==> src/rtl/param_sched_pkg.sv <==
// Shared types and default constants for the parameter update scheduler.
// Slot index width is fixed at 4 bits, which covers up to 16 parameter slots.
package param_sched_pkg;

  localparam int SLOT_W     = 4;
  localparam int DATA_W     = 32;
  localparam int DEF_NPARAM = 7;

  // Trigger bit per slot, slot 0 in the least significant nibble.
  localparam logic [DEF_NPARAM*4-1:0] DEF_TRIG_MAP =
    {4'd7, 4'd9, 4'd13, 4'd14, 4'd15, 4'd5, 4'd4};

  localparam logic [DEF_NPARAM*DATA_W-1:0] DEF_RESET_VALS =
    {32'h0, 32'h3f8ccccd, 32'h3c5844d0, 32'h3d144674,
     32'h3e714120, 32'h42a00000, 32'h42a00000};

  typedef enum logic {
    ST_IDLE  = 1'b0,
    ST_APPLY = 1'b1
  } sched_state_e;

  typedef struct packed {
    logic [SLOT_W-1:0] slot;
    logic [DATA_W-1:0] data;
  } upd_entry_t;

endpackage

==> src/rtl/param_fifo.sv <==
// Synchronous FIFO holding pending slot updates; a push into a full queue is
// accepted only when a pop happens on the same edge.
module param_fifo #(
  parameter int WIDTH = 36,
  parameter int DEPTH = 4
) (
  input  logic                   clk,
  input  logic                   reset_global,
  input  logic                   i_push,
  input  logic [WIDTH-1:0]       i_pushData,
  input  logic                   i_pop,
  output logic [WIDTH-1:0]       o_popData,
  output logic [$clog2(DEPTH):0] o_count,
  output logic                   o_full
);

  localparam int AW = $clog2(DEPTH);

  logic [WIDTH-1:0] r_mem [DEPTH];
  logic [AW-1:0]    r_wrPtr;
  logic [AW-1:0]    r_rdPtr;
  logic [AW:0]      r_count;
  logic             w_doPush;
  logic             w_doPop;

  assign o_full    = (r_count == (AW+1)'(DEPTH));
  assign w_doPop   = i_pop && (r_count != '0);
  assign w_doPush  = i_push && (!o_full || w_doPop);
  assign o_popData = r_mem[r_rdPtr];
  assign o_count   = r_count;

  // Pointers are exactly AW bits wide, so they wrap modulo DEPTH on their own.
  always_ff @(posedge clk or posedge reset_global) begin
    if (reset_global) begin
      r_wrPtr <= '0;
      r_rdPtr <= '0;
      r_count <= '0;
    end else begin
      if (w_doPush) r_wrPtr <= r_wrPtr + AW'(1);
      if (w_doPop)  r_rdPtr <= r_rdPtr + AW'(1);
      case ({w_doPush, w_doPop})
        2'b10:   r_count <= r_count + (AW+1)'(1);
        2'b01:   r_count <= r_count - (AW+1)'(1);
        default: r_count <= r_count;
      endcase
    end
  end

  always_ff @(posedge clk) begin
    if (w_doPush) r_mem[r_wrPtr] <= i_pushData;
  end

endmodule

==> src/rtl/param_update_sched.sv <==
// Queues triggered parameter updates and applies them as one burst per tick,
// one slot write per cycle, into a bank of 32-bit parameter registers.
module param_update_sched
  import param_sched_pkg::*;
#(
  parameter int                   NPARAM     = 7,
  parameter int                   FIFO_DEPTH = 4,
  parameter logic [NPARAM*4-1:0]  TRIG_MAP   = DEF_TRIG_MAP,
  parameter logic [NPARAM*32-1:0] RESET_VALS = DEF_RESET_VALS
) (
  input  logic                        clk,
  input  logic                        reset_global,
  input  logic [15:0]                 trig_in,
  input  logic [31:0]                 data_in,
  input  logic                        tick,
  output logic [NPARAM*32-1:0]        param_out,
  output logic                        update_done,
  output logic [$clog2(FIFO_DEPTH):0] pending,
  output logic                        overflow,
  output logic                        late_tick
);

  localparam int CW = $clog2(FIFO_DEPTH) + 1;

  sched_state_e          r_state;
  sched_state_e          w_nextState;
  logic [NPARAM-1:0]     w_hit;
  logic [SLOT_W-1:0]     w_hitSlot;
  logic                  w_anyHit;
  logic                  w_multiHit;
  logic                  w_full;
  logic                  w_pop;
  logic                  w_lastPop;
  logic                  w_startBurst;
  logic                  w_dropFull;
  logic [CW-1:0]         w_count;
  upd_entry_t            w_pushEntry;
  upd_entry_t            w_popEntry;
  logic [CW-1:0]         r_remain;
  logic                  r_wrValid;
  logic                  r_wrLast;
  upd_entry_t            r_wr;
  logic [NPARAM*32-1:0]  r_bank;
  logic                  r_updateDone;
  logic                  r_overflow;
  logic                  r_lateTick;

  always_comb begin
    w_hit = '0;
    for (int k = 0; k < NPARAM; k++) begin
      w_hit[k] = trig_in[TRIG_MAP[k*4 +: 4]];
    end
  end

  // Lowest-numbered slot wins when several mapped triggers fire together.
  always_comb begin
    w_hitSlot = '0;
    for (int k = NPARAM-1; k >= 0; k--) begin
      if (w_hit[k]) w_hitSlot = SLOT_W'(k);
    end
  end

  assign w_anyHit    = |w_hit;
  assign w_multiHit  = |(w_hit & (w_hit - NPARAM'(1)));
  assign w_dropFull  = w_anyHit && w_full && !w_pop;
  assign w_pushEntry = '{slot: w_hitSlot, data: data_in};

  param_fifo #(
    .WIDTH ($bits(upd_entry_t)),
    .DEPTH (FIFO_DEPTH)
  ) u_fifo (
    .clk          (clk),
    .reset_global (reset_global),
    .i_push       (w_anyHit),
    .i_pushData   (w_pushEntry),
    .i_pop        (w_pop),
    .o_popData    (w_popEntry),
    .o_count      (w_count),
    .o_full       (w_full)
  );

  always_ff @(posedge clk or posedge reset_global) begin
    if (reset_global) r_state <= ST_IDLE;
    else              r_state <= w_nextState;
  end

  always_comb begin
    w_nextState  = r_state;
    w_pop        = 1'b0;
    w_lastPop    = 1'b0;
    w_startBurst = 1'b0;
    case (r_state)
      ST_IDLE: begin
        if (tick && (w_count != '0)) begin
          w_startBurst = 1'b1;
          w_nextState  = ST_APPLY;
        end
      end
      ST_APPLY: begin
        w_pop = 1'b1;
        if (r_remain == CW'(1)) begin
          w_lastPop   = 1'b1;
          w_nextState = ST_IDLE;
        end
      end
      default: w_nextState = ST_IDLE;
    endcase
  end

  // Burst length is frozen at the tick, so later arrivals wait for the next one.
  always_ff @(posedge clk or posedge reset_global) begin
    if (reset_global)      r_remain <= '0;
    else if (w_startBurst) r_remain <= w_count;
    else if (w_pop)        r_remain <= r_remain - CW'(1);
  end

  always_ff @(posedge clk or posedge reset_global) begin
    if (reset_global) begin
      r_wrValid <= 1'b0;
      r_wrLast  <= 1'b0;
      r_wr      <= '0;
    end else begin
      r_wrValid <= w_pop;
      r_wrLast  <= w_lastPop;
      if (w_pop) r_wr <= w_popEntry;
    end
  end

  always_ff @(posedge clk or posedge reset_global) begin
    if (reset_global) begin
      r_bank       <= RESET_VALS;
      r_updateDone <= 1'b0;
    end else begin
      r_updateDone <= r_wrValid && r_wrLast;
      if (r_wrValid) begin
        for (int k = 0; k < NPARAM; k++) begin
          if (r_wr.slot == SLOT_W'(k)) r_bank[k*32 +: 32] <= r_wr.data;
        end
      end
    end
  end

  always_ff @(posedge clk or posedge reset_global) begin
    if (reset_global) begin
      r_overflow <= 1'b0;
      r_lateTick <= 1'b0;
    end else begin
      if (w_multiHit || w_dropFull)     r_overflow <= 1'b1;
      if (tick && (r_state == ST_APPLY)) r_lateTick <= 1'b1;
    end
  end

  assign param_out   = r_bank;
  assign update_done = r_updateDone;
  assign pending     = w_count;
  assign overflow    = r_overflow;
  assign late_tick   = r_lateTick;

endmodule

==> config.mk <==
export PLATFORM = ihp-sg13g2
export DESIGN_NAME = param_update_sched
export DESIGN_NICKNAME = d
export VERILOG_FILES = /design/src/rtl/param_sched_pkg.sv /design/src/rtl/param_fifo.sv /design/src/rtl/param_update_sched.sv
export SDC_FILE = /design/constraint.sdc
export NUM_CORES = 1
export LEC_CHECK = 0
export ABC_AREA = 1
export BUFFER_PORTS_ARGS = -buffer_cell sg13g2_buf_2
export CAP_MARGIN = 20
export CORE_ASPECT_RATIO = 0.6
export CORE_MARGIN = 25
export CORE_UTILIZATION = 55
export CTS_CLUSTER_SIZE = 5
export DETAILED_ROUTE_END_ITERATION = 10
export PLACE_DENSITY = 0.85
export SYNTH_ARGS = -nofsm -noshare
export SYNTH_HDL_FRONTEND = slang
export SYNTH_SLANG_ARGS = --single-unit
==> constraint.sdc <==
create_clock -name clk -period 17.7 [get_ports clk]
set_input_delay 3.54 -clock clk [delete_from_list [all_inputs] [get_ports clk]]
set_output_delay 3.54 -clock clk [all_outputs]
set_load 0.01 [all_outputs]
==> results.ini, run 1 <==
[floorplan]
rows=49
core-area_mm2=0.0580
ios=281
taps=0
die_x_um=364
dieArea_mm2=0.0867
die_height_um=238
start_util_pct=56.1

[layout]
diodes=0
final_cell_mix=438 x o21ai_1, 415 x dfrbpq_1, 290 x nand2_1
nets=2417
area_delta_synth_final_pct=25.2
drive_above_1_share_pct=22.7
layout_commonest_cell=o21ai_1
fillCellCount=2355

[clock_tree]
cts.sinks=415
cts_resized=0
clock_path_buffers=3
htree_num_levels=4
path_clk_slew_ns=0.02
cts_hold_buf=0
postCtsSetupRepairBufs=0
clock_latency_ns=0.33
cts_tree=done
root_buffer=buf_16
cts_buffers=100

[detailed_routing]
drc=0
vias_per_cell=6.22
num_vias=14800
postRouteAntennaNets=0
drt-total-wl_um=75900
routedWlPerCell_um=31.9
dr.pass1.iters=4
drtIter0Drc=1145

[worst_setup_path]
cpPeakStageDelay_ns=0.25
crit_top_cell=buf_1
crit_start=trig_in[15]
r2r_slack_ns=15.61
cp_max_fo=8
worst_ep_required_time_ns=17.88
path_class=in -> reg
critical_path_arrival_ns=5.26
start_kind=input port
endpoint_kind=flop
crit_slowest_cell=buf_1
rr_startpoint=r_wrValid
path_cells=buf_2, nor2_2, nand2_2, nor2_2, nor2b_2, and2_2, nand2_2, buf_1, buf_1, buf_1, buf_1, nand2_2, o21ai_1

[placement]
hpwlAfterDp_um=54300
place.port_buffers=271
gp_congestion=0.543

[sta]
rsz0062_at_grt=no
period_share_pct=28.7
finalHoldViolCount=0
whs_ns=0.274
drv_fanout=1
timing.setup.tns_ns=0
final_max_slew_viol_count=0
clock_skew_ns=0.0124
setup_viol=0
max_clock_freq_mhz=197
min_period_ns=5.07
slew_headroom_pct=88.1
tightest_slew_ns=0.297

[min_path]
min_from=r_wr[9]
worstHoldPathType=reg -> reg

[pwr]
combPwrFrac_pct=24.2
p_switching_mw=1.26
powerDensity_mw_per_mm2=109
irDropWorstVdd_mv=1.61
p_clk_share_pct=29.0
sw_frac_of_total_pct=28.4
p_int_mw=3.17
p_seq_share_pct=46.8
power_leakage_nw=1460

[global_route]
grt_max_degree=17
use_metal2_pct=29.3
grt_pass1_vias=14600
busiest_layer=Metal2
track_usage_pct=11.1
antenna_found_initial=0
metal3_usage_pct=15.9
use_metal4_pct=0.589
grt_pass1_wl_um=113000
globalRouteOverflowTotal=0

[run]
cap_violations=0

[yosys]
synth_area_mm2=0.0325
synth-xor-area-share_pct=0.357
synth-compound-area-share_pct=15.5
ys_seq_elements=415
yosys.area_share.simple_pct=12.8
syn_avg_cell_area_um2=18.3
synth_cell_type_count=26
synth_comb_area_leader=compound AO/OA/AOI/OAI gates
synth_warnings=2
syn_inst=1772
ys_seq_area_share_pct=62.6
yosys-mux-area-fraction_pct=0

[status]
status=finished, violations left
violations=max-fanout violations

-- power by group through the flow --
stage               clock network, mW  registers [mW]  logic [mW]
finish                           1.29            2.08        1.07
global route                     1.32            2.10        1.19
CTS                              1.28            2.07        1.08
detailed placement                  0            2.07        1.04
global placement                    0            2.05       0.993
floorplan                           0            2.06       0.702
-- kinds of logic (layout without fill, tap and decap cells) --
logic type                Yosys count  after routing
AOI/OAI and AO/OA                 553            553
xor gates and xnor gates            8              8
buffers and inverters             303            769
DFF                               415            415
other                               1            140
and+or+nand+nor                   492            492
-- synth_stat cells, drive strengths merged --
library cell	count	area, um^2
o21ai	438	3970
dfrbpq	415	20300
nand2	366	2930
inv	191	1050
buf	112	1800
nor2	112	1070
a21oi	110	1010
xnor2	5	72.6
a22oi	4	43.4
nand3	4	36.3
nor2b	4	39.9
xor2	3	43.5
nand2b	2	18.1
nor4	2	21.8
a21o	1	12.7
and2	1	10.9
and3	1	12.7
tiehi	1	7.26
-- through the flow --
stage	instance area [um^2]	power, mW	utilization [%]	instances	worst slack [ns]
floorplan	33500	2.76	-	1911	9.31
global placement	35600	3.04	61.4	2264	12.39
detailed placement	35600	3.11	61.4	2264	12.32
CTS	40700	4.43	70.2	2377	12.68
global route	40700	4.62	70.2	2377	12.52
finish	40700	4.44	70.2	2377	12.63
-- registers in the layout, indices dropped and copies added (netlist names) --
register	count
param_out	224
u_fifo.r_mem	140
r_wr	35
r_remain	3
u_fifo.o_count	3
u_fifo.r_rdPtr	2
u_fifo.r_wrPtr	2
late_tick	1
overflow	1
r_state	1
r_wrLast	1
r_wrValid	1
update_done	1
-- critical path: cells and delay by family --
kind / cells / cell delay (ns)
buffers and inverters: 5 / 1.03
AND/OR/NAND/NOR: 7 / 0.63
AO/OA/AOI/OAI: 1 / 0.05
-- final timing paths --
kind                                       endpoint  cells after the start
worst max-delay path            u_fifo.r_mem[0][18]                     13
worst min-delay path                 param_out[105]                      1
worst max register to register        param_out[90]                     10
worst min register to register       param_out[105]                      1
max in group asynchronous              param_out[1]                      7
min in group asynchronous            param_out[165]                      2
-- layer usage --
metal   wire length (um)  vias to the layer above
Metal1                 -                     7137
Metal2             41500                     7074
Metal3             30200                      568
Metal4              4120                        8
Metal5                36                        -
-- layout make-up --
class                           count  area [um^2]  share of cell area [%]
Sequential cell                   415        20300                    50.0
Multi-Input combinational cell   1053         9310                    22.9
Clock buffer                      113         5130                    12.6
Timing Repair Buffer              465         3870                    9.50
Inverter                          191         1050                    2.57
Tie cell                          140         1020                    2.50
(Power assumes the default switching activity.)
==> run 2, diff against run 1 <==
- clock period: 17.7 -> 4.8 ns (I/O delays scaled with it)
==> run 2 against run 1 <==
Effect of this change: the flow still finishes with violations (max-fanout violations); routed wire length is 0.19% lower; first-iteration DRC count is 2.8% lower; combinational power grew to 3.7 times the previous value; global-route usage hardly changed; sequential share of layout area hardly changed; via count is 0.14% lower; setup slack worse by 10 ns; final area hardly changed; clock power grew to 3.7 times the previous value; highest routed layer unchanged.
==> results.ini, run 2 (synthesis gave the netlist of run 1 again) <==
[clock_tree]
cts_hold_buf=0  ; unchanged
cts.sinks=415  ; unchanged
htree_num_levels=4  ; unchanged
clock_latency_ns=0.32  ; was 0.33 ns
clock_path_buffers=3  ; unchanged
path_clk_slew_ns=0.02  ; about the same
cts_tree=done  ; unchanged
postCtsSetupRepairBufs=0  ; unchanged
root_buffer=buf_16  ; unchanged
cts_resized=0  ; unchanged
cts_buffers=100  ; unchanged

[sta]
min_period_ns=2.41
setup_viol=0  ; unchanged
tightest_slew_ns=0.649  ; was 0.297 ns
timing.setup.tns_ns=0  ; unchanged
period_share_pct=50.3
finalHoldViolCount=0  ; unchanged
clock_skew_ns=0.00927  ; was 0.0124 ns
drv_fanout=1  ; unchanged
final_max_slew_viol_count=0  ; unchanged
max_clock_freq_mhz=414
slew_headroom_pct=74.1  ; was 88.1%
rsz0062_at_grt=no  ; unchanged

[pwr]
powerDensity_mw_per_mm2=401  ; was 109 mW/mm^2
irDropWorstVdd_mv=14.7  ; was 1.61 mV
power_leakage_nw=1460  ; about the same
p_total_mw=16.3  ; was 4.44 mW

[worst_setup_path]
worst_ep_required_time_ns=4.99  ; was 17.88 ns
rr_startpoint=r_wrValid  ; unchanged
cp_max_fo=8  ; unchanged
critical_path_arrival_ns=2.61  ; was 5.26 ns
path_class=in -> reg  ; unchanged
start_kind=input port  ; unchanged
crit_slowest_cell=buf_1  ; unchanged
crit_start=trig_in[4]  ; was trig_in[15]
worst_r2r_endpoint=param_out[122]  ; was param_out[90]
path_cells=buf_2, nor2_2, nand2_2, nor2_2, nor2b_2, nand2_2, nor2_2, buf_1, buf_1, buf_1, buf_1, nor2_2, a21oi_1  ; was buf_2, nor2_2, nand2_2, nor2_2, nor2b_2, and2_2, nand2_2, buf_1, buf_1, buf_1, buf_1, nand2_2, o21ai_1
endpoint_kind=flop  ; unchanged
crit_path_end=u_fifo.r_mem[1][23]  ; was u_fifo.r_mem[0][18]
r2r_slack_ns=2.58  ; was 15.61 ns
r2r_cells=8  ; was 10
cpPeakStageDelay_ns=0.26  ; was 0.25 ns

[placement]
place.port_buffers=271  ; unchanged
hpwlAfterDp_um=54100  ; was 54300 um
gp_congestion=0.541  ; was 0.543
placedInstanceArea_mm2=0.0356  ; about the same

[floorplan]
ios=281  ; unchanged
start_util_pct=56.1  ; unchanged
die_x_um=364  ; unchanged
rows=49  ; unchanged
dieArea_mm2=0.0867  ; unchanged
core-area_mm2=0.0580  ; unchanged
die_height_um=238  ; unchanged
taps=0  ; unchanged

[detailed_routing]
drc=0  ; unchanged
drtIter0Drc=1113  ; was 1145
drt-total-wl_um=75700  ; was 75900 um
num_vias=14800  ; about the same
routedWlPerCell_um=31.8  ; was 31.9 um
vias_per_cell=6.20  ; was 6.22
dr.pass1.iters=5  ; was 4
postRouteAntennaNets=0  ; unchanged

[global_route]
antenna_found_initial=0  ; unchanged
grt_max_degree=17  ; unchanged
grt_pass1_wl_um=114000  ; was 113000 um
track_usage_pct=11.1  ; about the same
grt_pass1_vias=14900  ; was 14600
globalRouteOverflowTotal=0  ; unchanged

[layout]
final_cell_mix=438 x o21ai_1, 415 x dfrbpq_1, 290 x nand2_1  ; unchanged
diodes=0  ; unchanged
nets=2421  ; was 2417
layout_commonest_cell=o21ai_1  ; unchanged
final_cell_area_mm2=0.0407  ; about the same
area_delta_synth_final_pct=25.3  ; was 25.2%
drive_above_1_share_pct=22.7  ; about the same
largest_register_ffs=224  ; unchanged

[status]
status=finished, violations left  ; unchanged
violations=max-fanout violations  ; unchanged

[run]
cap_violations=0  ; unchanged

[min_path]
worstHoldPathType=reg -> reg  ; unchanged

run 2: area by class of cell:
cell class,instances,area [um^2]
flip-flops and latches,415,20300
fillers,2354,17200
multi-input cells,1053,9310
clock buffers,113,5130
repair buffers,469,3900
inverters,191,1050
tie cells,140,1020
run 2: per-stage QoR:
step | utilization [%] | cells | setup slack [ns] | hold slack [ns]
after global routing | 70.2 | 2381 | 2.24 | 0.288
after floorplan | - | 1911 | 1.28 | 0.212
after detailed placement | 61.4 | 2268 | 2.05 | 0.255
final | 70.2 | 2381 | 2.39 | 0.259
after global placement | 61.4 | 2268 | 2.19 | 0.256
after CTS | 70.2 | 2381 | 2.43 | 0.262
run 2: report_power, final:
part           switching (mW)  total, mW  internal [mW]
Combinational            2.60       3.96           1.36
Clock                    1.32       4.72           3.40
Sequential              0.714       7.65           6.94
Total                    4.63       16.3           11.7
run 2: how the worst min path moves through the flow:
stage                     end  slack, ns     start  cells after the start
6_report          update_done       0.26  r_wrLast                      2
4_1_cts           update_done       0.26  r_wrLast                      2
5_1_grt        param_out[175]       0.29  r_wr[15]                      1
3_5_place_dp      update_done       0.26  r_wrLast                      2
3_3_place_gp      update_done       0.26  r_wrLast                      2
2_1_floorplan       r_wrValid       0.21   r_state                      0
run 2: critical path: cells and delay by family:
| kind | cells | cell delay (ns) |
|---|---|---|
| AND/OR/NAND/NOR | 7 | 0.59 |
| buffers and inverters | 5 | 1.00 |
| AO/OA/AOI/OAI | 1 | 0.06 |
run 2: per-layer routing:
layer | track usage (%) | vias up | wire length [um] | part of all wire, %
Metal5 | 0 | - | 19 | 0.025
Metal2 | 29.1 | 7028 | 41000 | 54
Metal1 | - | 7135 | - | -
Metal3 | 16.3 | 600 | 30600 | 40
Metal4 | 0.550 | 4 | 4100 | 5.4
==> run 3, diff against run 2 <==
- CORE_UTILIZATION: 55 -> 51
- PLACE_DENSITY: 0.85 -> 0.83
- clock period: 4.8 -> 2 ns (I/O delays scaled with it)
==> run 3 against run 2 <==
Effect of this change: critical path type is now reg -> reg; clock power rose by 140%; routed wire length fell by 1.4%; the flow still finishes with violations (max-fanout violations); final area rose by 1.1%; first-iteration DRC count fell by 9.0%; clock skew rose by 0.0029 ns; critical path depth fell by 4; register-to-register slack got worse by 2.1 ns.
==> results.ini, run 3 (synthesis gave the netlist of run 1 again) <==
[sta]
timing.setup.tns_ns=0  ; unchanged
finalWorstSetupSlack_ns=0.486  ; was 2.39 ns
max_clock_freq_mhz=660
slew_headroom_pct=82.2  ; was 74.1%
tightest_slew_ns=0.447  ; was 0.649 ns
min_period_ns=1.51
period_share_pct=75.7
clock_skew_ns=0.0122  ; was 0.00927 ns
finalHoldViolCount=0  ; unchanged
drv_fanout=1  ; unchanged
final_max_slew_viol_count=0  ; unchanged
setup_viol=0  ; unchanged
rsz0062_at_grt=no  ; unchanged
whs_ns=0.270  ; was 0.259 ns

[worst_setup_path]
worst_ep_required_time_ns=2.19  ; was 4.99 ns
path_class=reg -> reg  ; was in -> reg
cp_max_fo=8  ; unchanged
worst_r2r_endpoint=u_fifo.r_mem[3][32]  ; was param_out[122]
path_cells=nor2_2, nand2_2, nor2b_2, nand2_2, nor2_2, buf_2, buf_1, nand2_1, o21ai_1  ; was buf_2, nor2_2, nand2_2, nor2_2, nor2b_2, nand2_2, nor2_2, buf_1, buf_1, buf_1, buf_1, nor2_2, a21oi_1
r2r_slack_ns=0.49  ; was 2.58 ns
cpPeakStageDelay_ns=0.24  ; was 0.26 ns
crit_slowest_cell=dfrbpq_1  ; was buf_1
endpoint_kind=flop  ; unchanged
r2r_cells=9  ; was 8
rr_startpoint=u_fifo.o_count[0]  ; was r_wrValid
start_kind=flop  ; was input port
critical_path_arrival_ns=1.70  ; was 2.61 ns

[detailed_routing]
dr.pass1.iters=5  ; unchanged
postRouteAntennaNets=0  ; unchanged
drt-total-wl_um=74700  ; was 75700 um
num_vias=14500  ; was 14800
drtIter0Drc=1013  ; was 1113
routedWlPerCell_um=31.0  ; was 31.8 um
drc=0  ; unchanged
vias_per_cell=6.02  ; was 6.20

[layout]
diodes=0  ; unchanged
final_cell_area_mm2=0.0412  ; was 0.0407 mm^2
fillCellCount=2822  ; was 2354
final_core_util_pct=65.7  ; was 70.2%
multi_input_area_mm2=0.00931  ; unchanged
stdcell_count=2412  ; was 2381
final-seq-area_mm2=0.0203  ; unchanged
drive_above_1_share_pct=24.2  ; was 22.7%
area_delta_synth_final_pct=26.7  ; was 25.3%
layout_commonest_cell=o21ai_1  ; unchanged
nets=2452  ; was 2421
largest_register_ffs=224  ; unchanged
final_cell_mix=438 x o21ai_1, 415 x dfrbpq_1, 299 x buf_2  ; was 438 x o21ai_1, 415 x dfrbpq_1, 290 x nand2_1

[clock_tree]
postCtsSetupRepairBufs=0  ; unchanged
cts_resized=0  ; unchanged
cts_tree=done  ; unchanged
path_clk_slew_ns=0.02  ; about the same
root_buffer=buf_16  ; unchanged
htree_num_levels=4  ; unchanged
cts_buffers=100  ; unchanged
cts.sinks=415  ; unchanged
clock_latency_ns=0.33  ; was 0.32 ns
clock_path_buffers=3  ; unchanged
cts_hold_buf=0  ; unchanged

[floorplan]
ios=281  ; unchanged
die_x_um=376  ; was 364 um
taps=0  ; unchanged
die_height_um=246  ; was 238 um
core-area_mm2=0.0626  ; was 0.0580 mm^2
dieArea_mm2=0.0923  ; was 0.0867 mm^2
rows=51  ; was 49
start_util_pct=51.9  ; was 56.1%

[global_route]
grt_pass1_vias=14700  ; was 14900
track_usage_pct=10.4  ; was 11.1%
metal3_usage_pct=15.7  ; was 16.3%
use_metal4_pct=0.358  ; was 0.550%
antenna_found_initial=0  ; unchanged
globalRouteOverflowTotal=0  ; unchanged
busiest_layer=Metal2  ; unchanged
grt_pass1_wl_um=113000  ; was 114000 um
use_metal2_pct=26.5  ; was 29.1%
grt_max_degree=17  ; unchanged

[min_path]
worstHoldPathType=reg -> reg  ; unchanged
whs_endpoint=update_done  ; unchanged
min_path_cells=2  ; unchanged
min_from=r_wrLast  ; unchanged

[pwr]
p_int_mw=28.4  ; was 11.7 mW
p_switching_mw=11.1  ; was 4.63 mW
irDropWorstVdd_mv=20.6  ; was 14.7 mV
sw_frac_of_total_pct=28.0  ; was 28.4%
p_total_mw=39.4  ; was 16.3 mW
p_clk_share_pct=28.7  ; was 28.9%
combPwrFrac_pct=24.8  ; was 24.2%
p_seq_share_pct=46.5  ; was 46.8%
powerDensity_mw_per_mm2=957  ; was 401 mW/mm^2
power_leakage_nw=1700  ; was 1460 nW

[status]
status=finished, violations left  ; unchanged
violations=max-fanout violations  ; unchanged

[placement]
hpwlAfterDp_um=55700  ; was 54100 um
placedInstanceArea_mm2=0.0361  ; was 0.0356 mm^2
gp_congestion=0.543  ; was 0.541
place_ws_ns=0.298  ; was 2.05 ns
place.port_buffers=271  ; unchanged
placedCellCount=2299  ; was 2268

[run]
cap_violations=0  ; unchanged

==> run 3: changes by cell type in the layout (fill, tap and decap cells not counted), sizes merged <==
| cell | previous run | this run |
|---|---|---|
| buf | 582 | 613 |
==> run 3: how the worst max path moves through the flow <==
| stage | start | cells after the start | end | slack (ns) |
|---|---|---|---|---|
| 2_1_floorplan | reset_global | 1 | late_tick | 0.19 |
| 3_3_place_gp | trig_in[15] | 11 | u_fifo.r_mem[3][34] | 0.35 |
| 3_5_place_dp | trig_in[15] | 11 | u_fifo.r_mem[0][8] | 0.30 |
| 4_1_cts | u_fifo.o_count[0] | 9 | u_fifo.r_mem[3][6] | 0.48 |
| 5_1_grt | r_wrValid | 6 | param_out[121] | 0.35 |
| 6_report | u_fifo.o_count[0] | 9 | u_fifo.r_mem[3][32] | 0.49 |
==> run 3: power groups by stage <==
| stage | Combinational, mW | Sequential (mW) | Clock (mW) |
|---|---|---|---|
| after detailed placement | 9.58 | 18.3 | 0 |
| after floorplan | 6.21 | 18.1 | 0 |
| final | 9.79 | 18.3 | 11.3 |
| after global placement | 9.21 | 18.1 | 0 |
| after CTS | 9.81 | 18.3 | 11.3 |
| after global routing | 10.9 | 18.6 | 11.7 |
==> run 3: layer usage <==
metal | part of all wire [%] | up-vias | routed length [um]
Metal2 | 54 | 6917 | 40600
Metal1 | - | 7204 | -
Metal5 | 0 | - | 0
Metal3 | 42 | 410 | 31300
Metal4 | 3.7 | 0 | 2770
==> run 3: area by class of cell <==
type	count	share of cell area (%)
sequential	415	49.4
multi-input combinational	1053	22.6
clock buffer	113	12.4
timing repair buffer	500	10.6
inverter	191	2.55
tie	140	2.47
==> run 3: critical path: cells and delay by family (launching register included) <==
kind | cells | cell delay, ns
DFF | 1 | 0.24
AOI/OAI and AO/OA | 1 | 0.05
and+or+nand+nor | 6 | 0.75
buffers and inverters | 2 | 0.35
